--- src/rtl/dvs_aer_event_buffer.sv ---
// dvs_aer_event_buffer: DVS AER receiver. Runs the 4-phase REQ/ACK handshake with the
// camera, pairs X words with the most recent Y word, stamps each event with a free-running
// cycle counter and queues it in a small FIFO that is drained through the event-bus arbiter.
module dvs_aer_event_buffer #(
    parameter int X_BITS          = 9,
    parameter int Y_BITS          = 9,
    parameter int TS_BITS         = 16,
    parameter int FIFO_DEPTH      = 8,
    parameter int Y_SETTLE_CYCLES = 5,
    parameter int SYNC_STAGES     = 2,
    parameter int DROP_ON_FULL    = 1,
    localparam int AW = (X_BITS + 1 > Y_BITS) ? X_BITS + 1 : Y_BITS,
    localparam int EB = TS_BITS + Y_BITS + X_BITS + 1,
    localparam int CW = $clog2(FIFO_DEPTH) + 1
) (
    input  logic          clk,
    input  logic          rst_n,
    input  logic [AW-1:0] aer,
    input  logic          xsel,
    input  logic          req,
    output logic          ack,
    input  logic          fifo_grant,
    output logic          fifo_req,
    output logic [EB-1:0] fifo_bus_event,
    output logic [CW-1:0] fifo_count,
    output logic [15:0]   drop_count
);

    localparam int PW = $clog2(FIFO_DEPTH);
    localparam int SW = (Y_SETTLE_CYCLES > 1) ? $clog2(Y_SETTLE_CYCLES) : 1;
    localparam logic [SW-1:0] SETTLE_LAST = SW'(Y_SETTLE_CYCLES - 1);
    localparam logic [CW-1:0] DEPTH_C     = CW'(FIFO_DEPTH);

    typedef enum logic [1:0] {R_IDLE, R_SETTLE, R_STALL, R_ACK} rx_state_t;
    typedef enum logic [1:0] {T_IDLE, T_REQ, T_GAP} tx_state_t;

    rx_state_t rx_state, rx_next;
    tx_state_t tx_state, tx_next;

    logic [SYNC_STAGES-1:0] req_sync;
    logic                   req_s;
    logic [SW-1:0]          settle_cnt;
    logic [Y_BITS-1:0]      y_hold;
    logic                   y_valid;
    logic [TS_BITS-1:0]     ts;
    logic [EB-1:0]          live_event;
    logic [EB-1:0]          cap_event;
    logic [EB-1:0]          push_event;
    logic [EB-1:0]          mem [FIFO_DEPTH];
    logic [PW-1:0]          wr_ptr, rd_ptr;
    logic                   full, empty;
    logic                   push, pop, drop, y_load, capture, load_head;

    assign req_s      = req_sync[SYNC_STAGES-1];
    assign full       = (fifo_count == DEPTH_C);
    assign empty      = (fifo_count == '0);
    // aer[X_BITS:0] is already {x, pol}, so it drops straight into the event word
    assign live_event = {ts, y_hold, aer[X_BITS:0]};
    // a stalled X event was captured earlier; push its frozen copy, not the live bus
    assign push_event = (rx_state == R_STALL) ? cap_event : live_event;

    // Synchronise the asynchronous camera request
    always_ff @(posedge clk or negedge rst_n) begin
        if (!rst_n) req_sync <= '0;
        else        req_sync <= {req_sync[SYNC_STAGES-2:0], req};
    end

    // RX state register; ack is registered from the next state so it cannot glitch
    always_ff @(posedge clk or negedge rst_n) begin
        if (!rst_n) begin
            rx_state <= R_IDLE;
            ack      <= 1'b0;
        end else begin
            rx_state <= rx_next;
            ack      <= (rx_next == R_ACK);
        end
    end

    // RX next state: Y settle/latch, X capture with push, drop or stall
    always_comb begin
        rx_next = rx_state;
        push    = 1'b0;
        drop    = 1'b0;
        y_load  = 1'b0;
        capture = 1'b0;
        case (rx_state)
            R_IDLE: begin
                if (req_s) begin
                    if (xsel) begin
                        capture = 1'b1;
                        rx_next = R_ACK;
                        if (!y_valid) begin
                            drop = 1'b1;
                        end else if (full) begin
                            if (DROP_ON_FULL != 0) drop = 1'b1;
                            else                   rx_next = R_STALL;
                        end else begin
                            push = 1'b1;
                        end
                    end else begin
                        rx_next = R_SETTLE;
                    end
                end
            end
            R_SETTLE: begin
                if (settle_cnt == SETTLE_LAST) begin
                    y_load  = 1'b1;
                    rx_next = R_ACK;
                end
            end
            R_STALL: begin
                if (!full) begin
                    push    = 1'b1;
                    rx_next = R_ACK;
                end
            end
            R_ACK: begin
                if (!req_s) rx_next = R_IDLE;
            end
            default: rx_next = R_IDLE;
        endcase
    end

    // Count cycles spent waiting for the Y word to settle
    always_ff @(posedge clk or negedge rst_n) begin
        if (!rst_n)                     settle_cnt <= '0;
        else if (rx_state == R_SETTLE)  settle_cnt <= settle_cnt + SW'(1);
        else                            settle_cnt <= '0;
    end

    // Y validity survives across events so several X words may share one Y
    always_ff @(posedge clk or negedge rst_n) begin
        if (!rst_n)      y_valid <= 1'b0;
        else if (y_load) y_valid <= 1'b1;
    end

    // Held Y address
    always_ff @(posedge clk) begin
        if (y_load) y_hold <= aer[Y_BITS-1:0];
    end

    // Snapshot of the X event taken at the capture edge, used if the push stalls
    always_ff @(posedge clk) begin
        if (capture) cap_event <= live_event;
    end

    // Free-running timestamp, wraps naturally
    always_ff @(posedge clk or negedge rst_n) begin
        if (!rst_n) ts <= '0;
        else        ts <= ts + TS_BITS'(1);
    end

    // Saturating count of discarded X events
    always_ff @(posedge clk or negedge rst_n) begin
        if (!rst_n)                           drop_count <= '0;
        else if (drop && drop_count != 16'hFFFF) drop_count <= drop_count + 16'd1;
    end

    // FIFO storage
    always_ff @(posedge clk) begin
        if (push) mem[wr_ptr] <= push_event;
    end

    // FIFO pointers and occupancy; simultaneous push and pop leave the count unchanged
    always_ff @(posedge clk or negedge rst_n) begin
        if (!rst_n) begin
            wr_ptr     <= '0;
            rd_ptr     <= '0;
            fifo_count <= '0;
        end else begin
            if (push) wr_ptr <= wr_ptr + PW'(1);
            if (pop)  rd_ptr <= rd_ptr + PW'(1);
            case ({push, pop})
                2'b10:   fifo_count <= fifo_count + CW'(1);
                2'b01:   fifo_count <= fifo_count - CW'(1);
                default: fifo_count <= fifo_count;
            endcase
        end
    end

    // TX state register with registered request and event bus (bus holds while idle)
    always_ff @(posedge clk or negedge rst_n) begin
        if (!rst_n) begin
            tx_state       <= T_IDLE;
            fifo_req       <= 1'b0;
            fifo_bus_event <= '0;
        end else begin
            tx_state <= tx_next;
            fifo_req <= (tx_next == T_REQ);
            if (load_head) fifo_bus_event <= mem[rd_ptr];
        end
    end

    // TX next state: present head, pop on grant, then wait for grant to drop
    always_comb begin
        tx_next   = tx_state;
        pop       = 1'b0;
        load_head = 1'b0;
        case (tx_state)
            T_IDLE: begin
                if (!empty) begin
                    load_head = 1'b1;
                    tx_next   = T_REQ;
                end
            end
            T_REQ: begin
                if (fifo_grant) begin
                    pop     = 1'b1;
                    tx_next = T_GAP;
                end
            end
            T_GAP: begin
                if (!fifo_grant) tx_next = T_IDLE;
            end
            default: tx_next = T_IDLE;
        endcase
    end

endmodule
--- config.mk ---
export PLATFORM = asap7
export DESIGN_NAME = dvs_aer_event_buffer
export DESIGN_NICKNAME = d
export VERILOG_FILES = /design/src/rtl/dvs_aer_event_buffer.sv
export SDC_FILE = /design/constraint.sdc
export NUM_CORES = 1
export LEC_CHECK = 0
export BUFFER_PORTS_ARGS = -buffer_cell BUFx2_ASAP7_75t_R
export CORE_ASPECT_RATIO = 2
export CORE_MARGIN = 1
export CORE_UTILIZATION = 61
export CORNER = TC
export DETAILED_ROUTE_END_ITERATION = 7
export GPL_ROUTABILITY_DRIVEN = 0
export PLACE_DENSITY = 0.81
export SYNTH_ARGS = -nofsm -noshare
export SYNTH_HDL_FRONTEND = slang
export SYNTH_SLANG_ARGS = --single-unit
--- constraint.sdc ---
# times in ps, capacitances in fF
create_clock -name clk -period 510 [get_ports clk]
set_clock_uncertainty 10 [all_clocks]
set_input_delay 51 -clock clk [delete_from_list [all_inputs] [get_ports clk]]
set_output_delay 51 -clock clk [all_outputs]
set_load 2 [all_outputs]
**Word-level counts from Yosys, hierarchy flattened**

Memories as Yosys holds them, arrays and structs flattened. A register that Yosys moved wholly into a read port is not among the register bits.
Index checks and enable logic that the tools add are counted.

- Register bits: 98
- Bits in writable memories: 280
- Input bits: 15
- Output and inout port bits: 57
- Logic and storage cells: 74
- Memories: 1

- $add $sub $neg: 7
- Equal/unequal tests: 12
- Mux-type cells: 34
- Reductions and logical operators: 6

Memory list:

| name | words | width | rd ports | clocked after Yosys merged registers in | wr ports | RTL line | RTL |
|---|---|---|---|---|---|---|---|
| mem | 8 | 35 | 1 | 1 | 1 | 49 | `logic [EB-1:0] mem [FIFO_DEPTH];` |

Operators with widths:

| kind | count |
|---|---|
| $mux W35 | 1 |
| $add A16 B1 Y16 const B | 2 |
| $mux W1 | 20 |
| $mux W2 | 8 |
| $ne A16 B16 Y1 const B | 1 |
| $eq A2 B2 Y1 const B | 5 |
| $add A3 B1 Y3 const B | 3 |
| $eq A2 B1 Y1 const B | 4 |
| $pmux W2 S4 | 1 |
| $pmux W4 S2 | 1 |
| $pmux W2 S3 | 1 |
| $add A4 B1 Y4 const B | 1 |
| $eq A4 B4 Y1 const B | 1 |
| $logic_not A2 Y1 | 2 |
| $logic_not A4 Y1 | 1 |
| $sub A4 B1 Y4 const B | 1 |
| $eq A3 B3 Y1 const B | 1 |
| $mux W3 | 1 |
| $pmux W1 S2 | 1 |
| $reduce_bool A2 Y1 | 1 |
| $logic_and A1 B1 Y1 | 1 |
| $logic_not A1 Y1 | 1 |

**Logic depth before layout (Yosys ltp)**

Gate-level depths: netlist of run 1.

- Depth in word-level cells: 8
- Gate-level depth with buffers: 9
- Depth with buffers taken out: 9

**Worst setup path after synthesis of run 1**

OpenSTA, ideal clock, no wires.

- Path type: reg-to-reg
- Start point: register drop_count[1]
- End point: register drop_count[11]
- Library setup time: 26.4 ps
- Arrival time: 293.4 ps
- Slack: 180.2 ps
- Stages on the path, launching flop included: 6
- Path buffers: 0
- Period minus slack after synthesis: 329.8 ps
- Cell sequence: DFFASRHQNx1 OR4x1 OR3x1 OR5x1 OR5x1 XNOR2x1

- Word-level cells in the longest chain between the ends: 2
- Elaborated cells on any way between the ends: 3

RTL lines:

| what | RTL line | RTL |
|---|---|---|
| from (decl) | 26 | `output logic [15:0] drop_count` |
| from (signal assigned) | 156 | `else if (drop && drop_count != 16'hFFFF) drop_count <= drop_count + 16'd1;` |
| branches (longest 2 deep; another with $add A16 B1 Y16) | n/a |  |

Parallel ways; which one is timed is not known.
A chain may end at the register's enable or synchronous reset.

**Worst setup path in the final report of run 1**

- Start point: register rx_state[1]
- End point: memory mem[0][18] (netlist name)

- Word-level cells in the longest chain between the ends: 4
- Elaborated cells on any way between the ends: 6

RTL lines:

| what | RTL line | RTL |
|---|---|---|
| from (decl) | 37 | `rx_state_t rx_state, rx_next;` |
| from (signal assigned) | 74 | `rx_state <= rx_next;` |
| $eq A2 B2 Y1 / $logic_not A2 Y1 (equally long branches) | 60, 86 |  |
| $pmux W1 S2 | 86 | `case (rx_state)` |
| $mux W1 | 161 | `if (push) mem[wr_ptr] <= push_event;` |
| $mux W1 (not written as such) | 161 |  |
| to (decl) | 49 |  |

Parallel ways exist; a longest one is shown, timed or not.

==> impl_metrics.csv, run 1 <==
group,metric,value,unit
status,status,"completed",
logic_synthesis,synthXorXnorAreaFrac,1.691,%
route,wire_per_inst,2.180,um
logic_synthesis,syn_area,276.8,um^2
setup_path,critPathKind,"register to register",
die,io_pins,72,
clock_network,cts_resized,0,
logic_synthesis,synthSimpleGateAreaFrac,21.04,%
hold_path,holdPathEnd,"tx_state[1]",
route,firstDrtPassIters,4,
route,num_vias,17810,
sta,layout_min_cycle_time,390.6,ps
clock_network,worstSkewPairLatency,90,ps
clock_network,cts_sinks,412,
logic_synthesis,synth_fa_ha_area_share,0.07373,%
layout,ff_latch_area,127.8,um^2
layout,diodes,0,
route,route.m3.wl,2911,um
route,drt_iter0_markers,278,
clock_network,h-tree-depth,1,
placement,portBuffers,71,
setup_path,cp-end-kind,"register",
clock_network,clock_path_buffers,3,
die,core_region_area,449.9,um^2
logic_synthesis,yosysSeqAreaShare,46.18,%
hold_path,worst_hold_path.num_cells,4,
layout,fin_util,65.68,%
route,viasPerCell,7.416,
sta,report.final.hold_viol_count,0,
power_and_ir_drop,ir_drop,5.996,mV
logic_synthesis,synth-compound-area-share,24.09,%
grt,grt_pass1_vias,16670,
layout,fin_nets,2183,
clock_network,numCtsBuffers,19,
sta,relSlewSlack,25.96,%
layout,layout-drive-gt1-share,33.00,%
die,placementRows,111,
clock_network,postCtsSetupRepairBufs,0,
setup_path,reg2reg_to,"mem[0][18]",
clock_network,cts_root_buf,"BUFx8",
sta,max_freq,2560,MHz
setup_path,r2r_start,"rx_state[1]",
logic_synthesis,netlist_top_cells_count,"NAND2x1, OA21x2, DFFHQNx1",
sta,period_share,76.60,%
logic_synthesis,synth-async-reset-ratio,21.36,%
setup_path,reg2reg_slack,119,ps
logic_synthesis,synth.top_cell.area_share,34.13,%
power_and_ir_drop,p_leak,246.3,nW
logic_synthesis,synth_comb_area_leader,"compound AO/OA/AOI/OAI gates",
grt,grt_usage,11.47,%
sta,setup-tns-final,0,ps
setup_path,critPathRequiredTime,573,ps
logic_synthesis,yosys_warnings,1,
logic_synthesis,synth_top_area_cell,"DFFHQNx1",
logic_synthesis,synthMostInstantiatedCell,"NAND2x1",
grt,grt_max_degree,142,
layout,syn_to_final_growth,6.746,%
hold_path,hp-class,"primary input to register",
route,drt-total-wl,5235,um
logic_synthesis,ys.flop_type,"DFFHQNx1",
logic_synthesis,avgSynthCellArea,0.1339,um^2
setup_path,path_max_fanout,45,
sta,rsz0062_at_grt,"false",
die,start_util,61.53,%
power_and_ir_drop,totalPowerFinal,4.588,mW
layout,multi_input_area,129.8,um^2
setup_path,cp-start-kind,"register",
logic_synthesis,synth-seq-cells,412,
setup_path,reg2regPathDepth,5,
sta,setup_violations,0,
clock_network,clkTransAtPathRegs,19,ps
sta,slew_viol_final,0,
run,maxCapViolCount,0,
die,dieArea,548.2,um^2
logic_synthesis,synth_area_leaders,"DFFHQNx1, NAND2x1, OA21x2, DFFASRHQNx1, OA211x2",
hold_path,hold_path_startpoint,"fifo_grant",
die,die_h,32.13,um
grt,grt_pass1_wl,8312,um
power_and_ir_drop,powerDensity,15520,nW/um^2
logic_synthesis,yosysUniqueCellTypes,30,
route,wl_m4,428,um
logic_synthesis,syn_inst,2068,
layout,fillCellCount,2284,
grt,gr-total-overflow,0,
route,drcViolationCount,0,
clock_network,tritoncts,"done",
route,ant_nets,0,
sta,tightest_slew,236.9,ps
setup_path,cp.arrival,453,ps
placement,hpwl,3226,um
route,m2_length,1833,um
die,die_w,17.06,um
==> where the power goes <==
part | switching (mW) | internal (mW)
sequential | 0.332 | 1.67
combinational | 0.893 | 1.08
clock | 0.310 | 0.303
total | 1.53 | 3.05
==> final cells by class <==
| class | count | area share (%) |
|---|---|---|
| clock inverter | 3 | 0.07400 |
| clock buffer | 30 | 2.506 |
| tie | 88 | 1.302 |
| inverter | 184 | 2.738 |
| tap | 222 | 2.191 |
| sequential | 412 | 43.26 |
| timing repair buffer | 141 | 3.996 |
| multi-input combinational | 1321 | 43.93 |
==> layer usage <==
layer	global-route usage, %	vias up	part of all wire [%]
M1	-	6890	-
M2	25.44	10030	35
M3	26.71	835	56
M4	1.468	53	8.2
M5	1.381	0	1.2
M6	0	0	0
M7	0	-	0
==> how the worst max path moves through the flow <==
| stage | start | endpoint | slack, ps | depth (start not counted) |
|---|---|---|---|---|
| floorplan | drop_count[1] | drop_count[11] | 180 | 5 |
| global placement | rx_state[1] | mem[2][10] | 139 | 5 |
| detailed placement | rx_state[1] | mem[2][9] | 134 | 5 |
| CTS | rx_state[1] | mem[2][8] | 130 | 5 |
| global route | rx_state[1] | mem[0][18] | 116 | 5 |
| finish | rx_state[1] | mem[0][18] | 119 | 5 |
==> per-stage QoR <==
stage / cells / hold WS [ps] / cell area, um^2 / setup WS [ps]
finish: 2401 / 8.412 / 295.5 / 119.4
global route: 2401 / 5.828 / 295.5 / 115.9
CTS: 2400 / 1.331 / 295.4 / 129.8
detailed placement: 2338 / 38.56 / 285.7 / 133.9
global placement: 2338 / 38.27 / 285.7 / 138.9
floorplan: 2155 / 19.84 / 280.7 / 180.2
==> repair_timing <==
item / 4_1_cts / 5_1_grt
endpoints found under the hold margin: 73 / 1
hold buffers: 29 / 1
setup endpoints to repair: 0 / 0
==> critical path, cell delays in order, from the launching register on <==
cell and delay (ps):
DFFASRHQNx1 95, OA31x2 65, OR5x1 77, BUFx6f 48, NAND2x1 27, OA21x2 25
==> state kept, by name (all words and copies together), names as in the netlist, 3 cells and up <==
signal / flops
wr_ptr: 3
drop_count: 16
y_hold: 9
settle_cnt: 3
fifo_bus_event: 35
mem: 280
cap_event: 35
rd_ptr: 3
fifo_count: 4
ts: 16
==> cells in the final DEF (no fill, tap or decap), types with 17 or more instances in the layout <==
| master | instances |
|---|---|
| BUFx3 | 26 |
| AOI21x1 | 49 |
| NOR2x1 | 61 |
| OA21x2 | 331 |
| DFFASRHQNx1 | 88 |
| OA211x2 | 105 |
| OAI21x1 | 43 |
| AND3x1 | 30 |
| BUFx2 | 102 |
| INVx1 | 181 |
| NAND2x1 | 405 |
| OR4x1 | 17 |
| OR2x2 | 37 |
| AO21x1 | 97 |
| OR3x1 | 57 |
| TIEHIx1 | 88 |
| DFFHQNx1 | 324 |
| AND2x2 | 37 |
==> cells by family (layout without fill, tap and decap cells) <==
family          Yosys count  after routing
xor+xnor                 29             29
compound gates          632            632
flops                   412            412
other cells               1             88
fa+ha+maj                 1              1
simple gates            659            659
buf+inv                 334            358
Note: power is estimated with default switching activity, not from simulation.
==> run 2: changes to the inputs <==
==> constraint.sdc (replaced) <==
# times in ps, capacitances in fF
create_clock -name clk -period 360 [get_ports clk]
set_clock_uncertainty 10 [all_clocks]
set_input_delay 36 -clock clk [delete_from_list [all_inputs] [get_ports clk]]
set_output_delay 36 -clock clk [all_outputs]
set_load 2 [all_outputs]
==> impl_metrics.csv, run 2 (synthesized netlist as in run 1, its figures left out) <==
group,metric,value,unit
die,placementRows,111,
sta,period_share,101.7,%
setup_path,cpPeakStageDelay,85,ps
status,violations,"negative setup slack",
route,num_vias,18010,
grt,grt_pass1_vias,16920,
sta,slew_viol_final,0,
setup_path,cp-start-kind,"register",
route,viasPerCell,7.387,
clock_network,clkTransAtPathRegs,22,ps
route,firstDrtPassIters,3,
power_and_ir_drop,p_leak,254.2,nW
sta,layout_min_cycle_time,366.0,ps
grt,grt_pass1_wl,8347,um
power_and_ir_drop,totalPowerFinal,6.530,mW
die,io_pins,72,
clock_network,cts_root_buf,"BUFx8",
die,start_util,61.53,%
status,status,"finished, violations left",
layout,multi_input_area,129.8,um^2
setup_path,cp-end-kind,"register",
die,die_w,17.06,um
sta,rsz0062_at_grt,"false",
clock_network,h-tree-depth,1,
setup_path,path_max_fanout,96,
power_and_ir_drop,ir_drop,7.741,mV
sta,max_freq,2732,MHz
grt,gr-total-overflow,0,
clock_network,numCtsBuffers,19,
sta,relSlewSlack,41.16,%
layout,largest_register,"mem",
layout,fin_util,66.63,%
placement,hpwl,3353,um
layout,syn_to_final_growth,8.284,%
die,core_region_area,449.9,um^2
route,ant_nets,0,
setup_path,reg2regPathDepth,5,
setup_path,critPathKind,"register to register",
clock_network,tritoncts,"done",
sta,report.final.hold_viol_count,0,
clock_network,cts_resized,0,
run,maxCapViolCount,0,
setup_path,critPathRequiredTime,429,ps
layout,layout-drive-gt1-share,34.12,%
sta,setup_violations,4,
clock_network,worstSkewPairLatency,91,ps
layout,ff_latch_area,127.8,um^2
power_and_ir_drop,powerDensity,21780,nW/um^2
layout,final_common_cell,"NAND2x1",
clock_network,clock_path_buffers,3,
placement,portBuffers,71,
route,wire_per_inst,2.154,um
layout,fin_nets,2220,
layout,largest_register_ffs,280,
sta,tightest_slew,188.3,ps
die,dieArea,548.2,um^2
layout,diodes,0,
layout,fillCellCount,2292,
clock_network,cts_sinks,412,
hold_path,worst_hold_path.num_cells,5,
route,drt-total-wl,5252,um
route,drt_iter0_markers,346,
layout,layout_common_cells,"NAND2x1, OA21x2, DFFHQNx1, INVx1, BUFx2",
sta,setup_ws,-6.001,ps
setup_path,worstPathCellList,"BUFx24, OA211x2, OR3x1, OA21x2, AO21x1",
route,drcViolationCount,0,
layout,reg_top3,"mem: 280 flops, cap_event: 35 flops, fifo_bus_event: 35 flops",
setup_path,cp.arrival,435,ps
setup_path,cp_slowest_cell,"OA211x2",
die,die_h,32.13,um
grt,grt_max_degree,97,
hold_path,hp-class,"primary input to register",
grt,grt_usage,11.56,%
[run 2: cell types whose count changed in the layout (fill, tap and decap cells not counted), sizes merged]
cell	before	now
BUF	171	203
INV	187	192
[run 2: timing repair]
action | in CTS | in global routing
setup buffers | 0 | 1
endpoints found under the hold margin | 77 | 2
setup endpoints to repair | 0 | 3
hold buffers | 49 | 2
[run 2: stage by stage]
step / cells / hold WS, ps / setup slack [ps] / TNS [ps] / cell area, um^2
floorplan: 2155 / 4.837 / 30.19 / 0 / 280.7
global placement: 2353 / 31.46 / 28.84 / 0 / 288.9
detailed placement: 2353 / 31.48 / 22.86 / 0 / 288.9
CTS: 2435 / 0.6424 / 20.34 / 0 / 299.5
global route: 2438 / 0.3542 / 5.492 / 0 / 299.8
finish: 2438 / 2.897 / -6.001 / -22.18 / 299.8
[run 2: worst max-delay path, delay by kind of cell, from the launching register on]
kind	cells	cell delay (ps)
buf+inv	1	46
compound gates	3	125
flops	1	83
simple gates	1	32
[run 2: power breakdown]
part / leakage (nW) / total (mW) / internal, mW / switching [mW]
clock network: 10.6 / 0.826 / 0.383 / 0.442
registers: 87.6 / 2.82 / 2.36 / 0.461
logic: 156 / 2.88 / 1.58 / 1.30
total: 254 / 6.53 / 4.33 / 2.20
[run 2: layer usage]
layer	global-route usage, %	up-vias	wire (um)
M1	-	6966	-
M2	24.63	10120	1759
M3	27.83	878	3004
M4	1.402	47	432
M5	1.316	0	56
M6	0	0	0
M7	0	-	0
[run 2: final timing paths]
check,startpoint,to,slack [ps]
setup / recovery,rd_ptr[1],fifo_bus_event[30],-6
min in group asynchronous,rst_n,fifo_bus_event[9],7
max in group asynchronous,rst_n,wr_ptr[0],270
setup reg to reg,rd_ptr[1],fifo_bus_event[30],-6
hold / removal,req,req_sync[0],3
hold reg to reg,req_sync[0],req_sync[1],37
[run 2: layout make-up]
type	instances	share of cell area, %
inverters	184	2.699
well taps	222	2.159
multi-input cells	1321	43.31
clock inverters	8	0.2091
clock buffers	25	2.155
repair buffers	178	5.540
tie cells	88	1.284
flip-flops and latches	412	42.64
==> run 3: changes to the inputs <==
--- a/config.mk
+++ b/config.mk
@@ -6,13 +6,14 @@
 export NUM_CORES = 1
 export LEC_CHECK = 0
 export BUFFER_PORTS_ARGS = -buffer_cell BUFx2_ASAP7_75t_R
-export CORE_ASPECT_RATIO = 2
+export CORE_ASPECT_RATIO = 0.75
 export CORE_MARGIN = 1
 export CORE_UTILIZATION = 61
 export CORNER = TC
 export DETAILED_ROUTE_END_ITERATION = 7
 export GPL_ROUTABILITY_DRIVEN = 0
 export PLACE_DENSITY = 0.81
+export SKIP_LAST_GASP = 1
 export SYNTH_ARGS = -nofsm -noshare
 export SYNTH_HDL_FRONTEND = slang
 export SYNTH_SLANG_ARGS = --single-unit
==> impl_metrics.csv, run 3 (synthesized netlist as in run 1, its figures left out) <==
group,metric,value,unit
setup_path,cp-start-kind,"register",
layout,diodes,0,
clock_network,cts_root_buf,"BUFx8",
die,placementRows,68,
route,route.m3.wl,2621,um
power_and_ir_drop,p_leak,256.6,nW
sta,report.final.hold_viol_count,0,
status,status,"completed",
layout,largest_register_ffs,280,
sta,tightest_slew,147.2,ps
die,dieArea,543.9,um^2
power_and_ir_drop,internal_power,4.419,mW
grt,m3_usage,23.90,%
route,firstDrtPassIters,4,
layout,reg_top3,"mem: 280 flops, cap_event: 35 flops, fifo_bus_event: 35 flops",
setup_path,cp.arrival,408,ps
grt,gr-total-overflow,0,
die,die_h,20.45,um
run,maxCapViolCount,0,
setup_path,reg2reg_slack,15,ps
route,wire_per_inst,2.255,um
grt,grt_use_m2,29.46,%
setup_path,critPathKind,"register to register",
route,m2_length,2059,um
route,ant_nets,0,
sta,setup-tns-final,0,ps
layout,layout-drive-gt1-share,34.59,%
power_and_ir_drop,powerDensity,22200,nW/um^2
placement,pre_cts_ws,20.83,ps
die,core_region_area,451.1,um^2
sta,layout_min_cycle_time,345.1,ps
power_and_ir_drop,netSwitchingPower,2.223,mW
setup_path,reg2regPathDepth,5,
layout,fin_nets,2232,
power_and_ir_drop,swShare,33.46,%
route,viasPerCell,7.728,
power_and_ir_drop,clock_power_share,14.3,%
route,drt-total-wl,5341,um
power_and_ir_drop,pwr-share-seq,42.6,%
sta,relSlewSlack,53.99,%
sta,period_share,95.86,%
clock_network,clkTransAtPathRegs,18,ps
clock_network,cts_sinks,412,
sta,rsz0062_at_grt,"false",
layout,largest_register,"mem",
grt,grt_usage,11.72,%
placement,portBuffers,71,
clock_network,h-tree-depth,1,
hold_path,hp-class,"primary input to async pin",
route,drcViolationCount,0,
layout,final_common_cell,"NAND2x1",
die,io_pins,72,
layout,layout_common_cells,"NAND2x1, OA21x2, DFFHQNx1, INVx1, BUFx2",
setup_path,critPathRequiredTime,423,ps
sta,slew_viol_final,0,
clock_network,tritoncts,"done",
setup_path,r2r_start,"rx_state[0]",
clock_network,clock_path_buffers,3,
layout,syn_to_final_growth,8.063,%
route,wl_m4,518,um
clock_network,cts_resized,0,
setup_path,path_max_fanout,17,
power_and_ir_drop,ir_drop,8.756,mV
die,start_util,61.37,%
placement,hpwl,3279,um
sta,max_freq,2898,MHz
grt,top_usage_layer,"M2",
sta,setup_violations,0,
clock_network,numCtsBuffers,22,
clock_network,postCtsSetupRepairBufs,0,
die,die_w,26.60,um
route,num_vias,18300,
grt,use_m4,1.594,%
clock_network,worstSkewPairLatency,94,ps
grt,grt_max_degree,75,
clock_network,hold_buffers,52,
grt,grt_pass1_vias,16680,
sta,setup_ws,14.90,ps
setup_path,reg2reg_to,"drop_count[11]",
route,drt_iter0_markers,472,
power_and_ir_drop,comb_power_share,43.1,%
grt,grt_pass1_wl,8393,um
setup_path,cp-end-kind,"register",
## run 3: final cells by class
type                    instances  area, um^2
tie cells                      88       3.849
multi-input cells            1321       129.8
well taps                     136       3.966
clock buffers                  32       8.136
repair buffers                187       16.56
flip-flops and latches        412       127.8
inverters                     184       8.092
clock inverters                 8      0.8894
fillers                      2219       151.9
## run 3: critical path: stages, from the launching register on
cell	delay, ps
DFFASRHQNx1	83
INVx2	42
OR4x1	54
OR5x1	62
OR5x1	57
XNOR2x1	15
## run 3: power groups by stage
stage          Sequential (mW)  Clock, mW  Combinational [mW]
4_1_cts                   2.83      0.955                2.86
6_report                  2.83      0.953                2.86
3_3_place_gp              2.86          0                2.79
3_5_place_dp              2.87          0                2.82
2_1_floorplan             2.83          0                2.49
5_1_grt                   2.86      0.992                2.99
## run 3: worst max-delay path by stage
stage	startpoint	endpoint	cells past startpoint
2_1_floorplan	drop_count[1]	drop_count[11]	5
3_3_place_gp	rx_state[0]	drop_count[11]	5
3_5_place_dp	rx_state[0]	drop_count[11]	5
4_1_cts	rx_state[0]	drop_count[11]	5
5_1_grt	rx_state[0]	drop_count[11]	5
6_report	rx_state[0]	drop_count[11]	5
## run 3: through the flow
stage          hold WS [ps]  instances  total power [mW]  cell area (um^2)  utilization (%)
2_1_floorplan         4.837       2155             5.313             280.7                -
3_3_place_gp          32.35       2276             5.649             286.4            63.48
3_5_place_dp          32.89       2276             5.689             286.4            63.48
4_1_cts               1.994       2368             6.640             299.2            66.32
5_1_grt               2.310       2368             6.847             299.2            66.32
6_report              1.134       2368             6.642             299.2            66.32
## run 3: metal layers
metal | up-vias | part of all wire (%)
M1 | 6992 | -
M2 | 10160 | 39
M3 | 1026 | 49
M4 | 120 | 9.7
M5 | 0 | 2.7
M6 | 0 | 0
M7 | - | 0
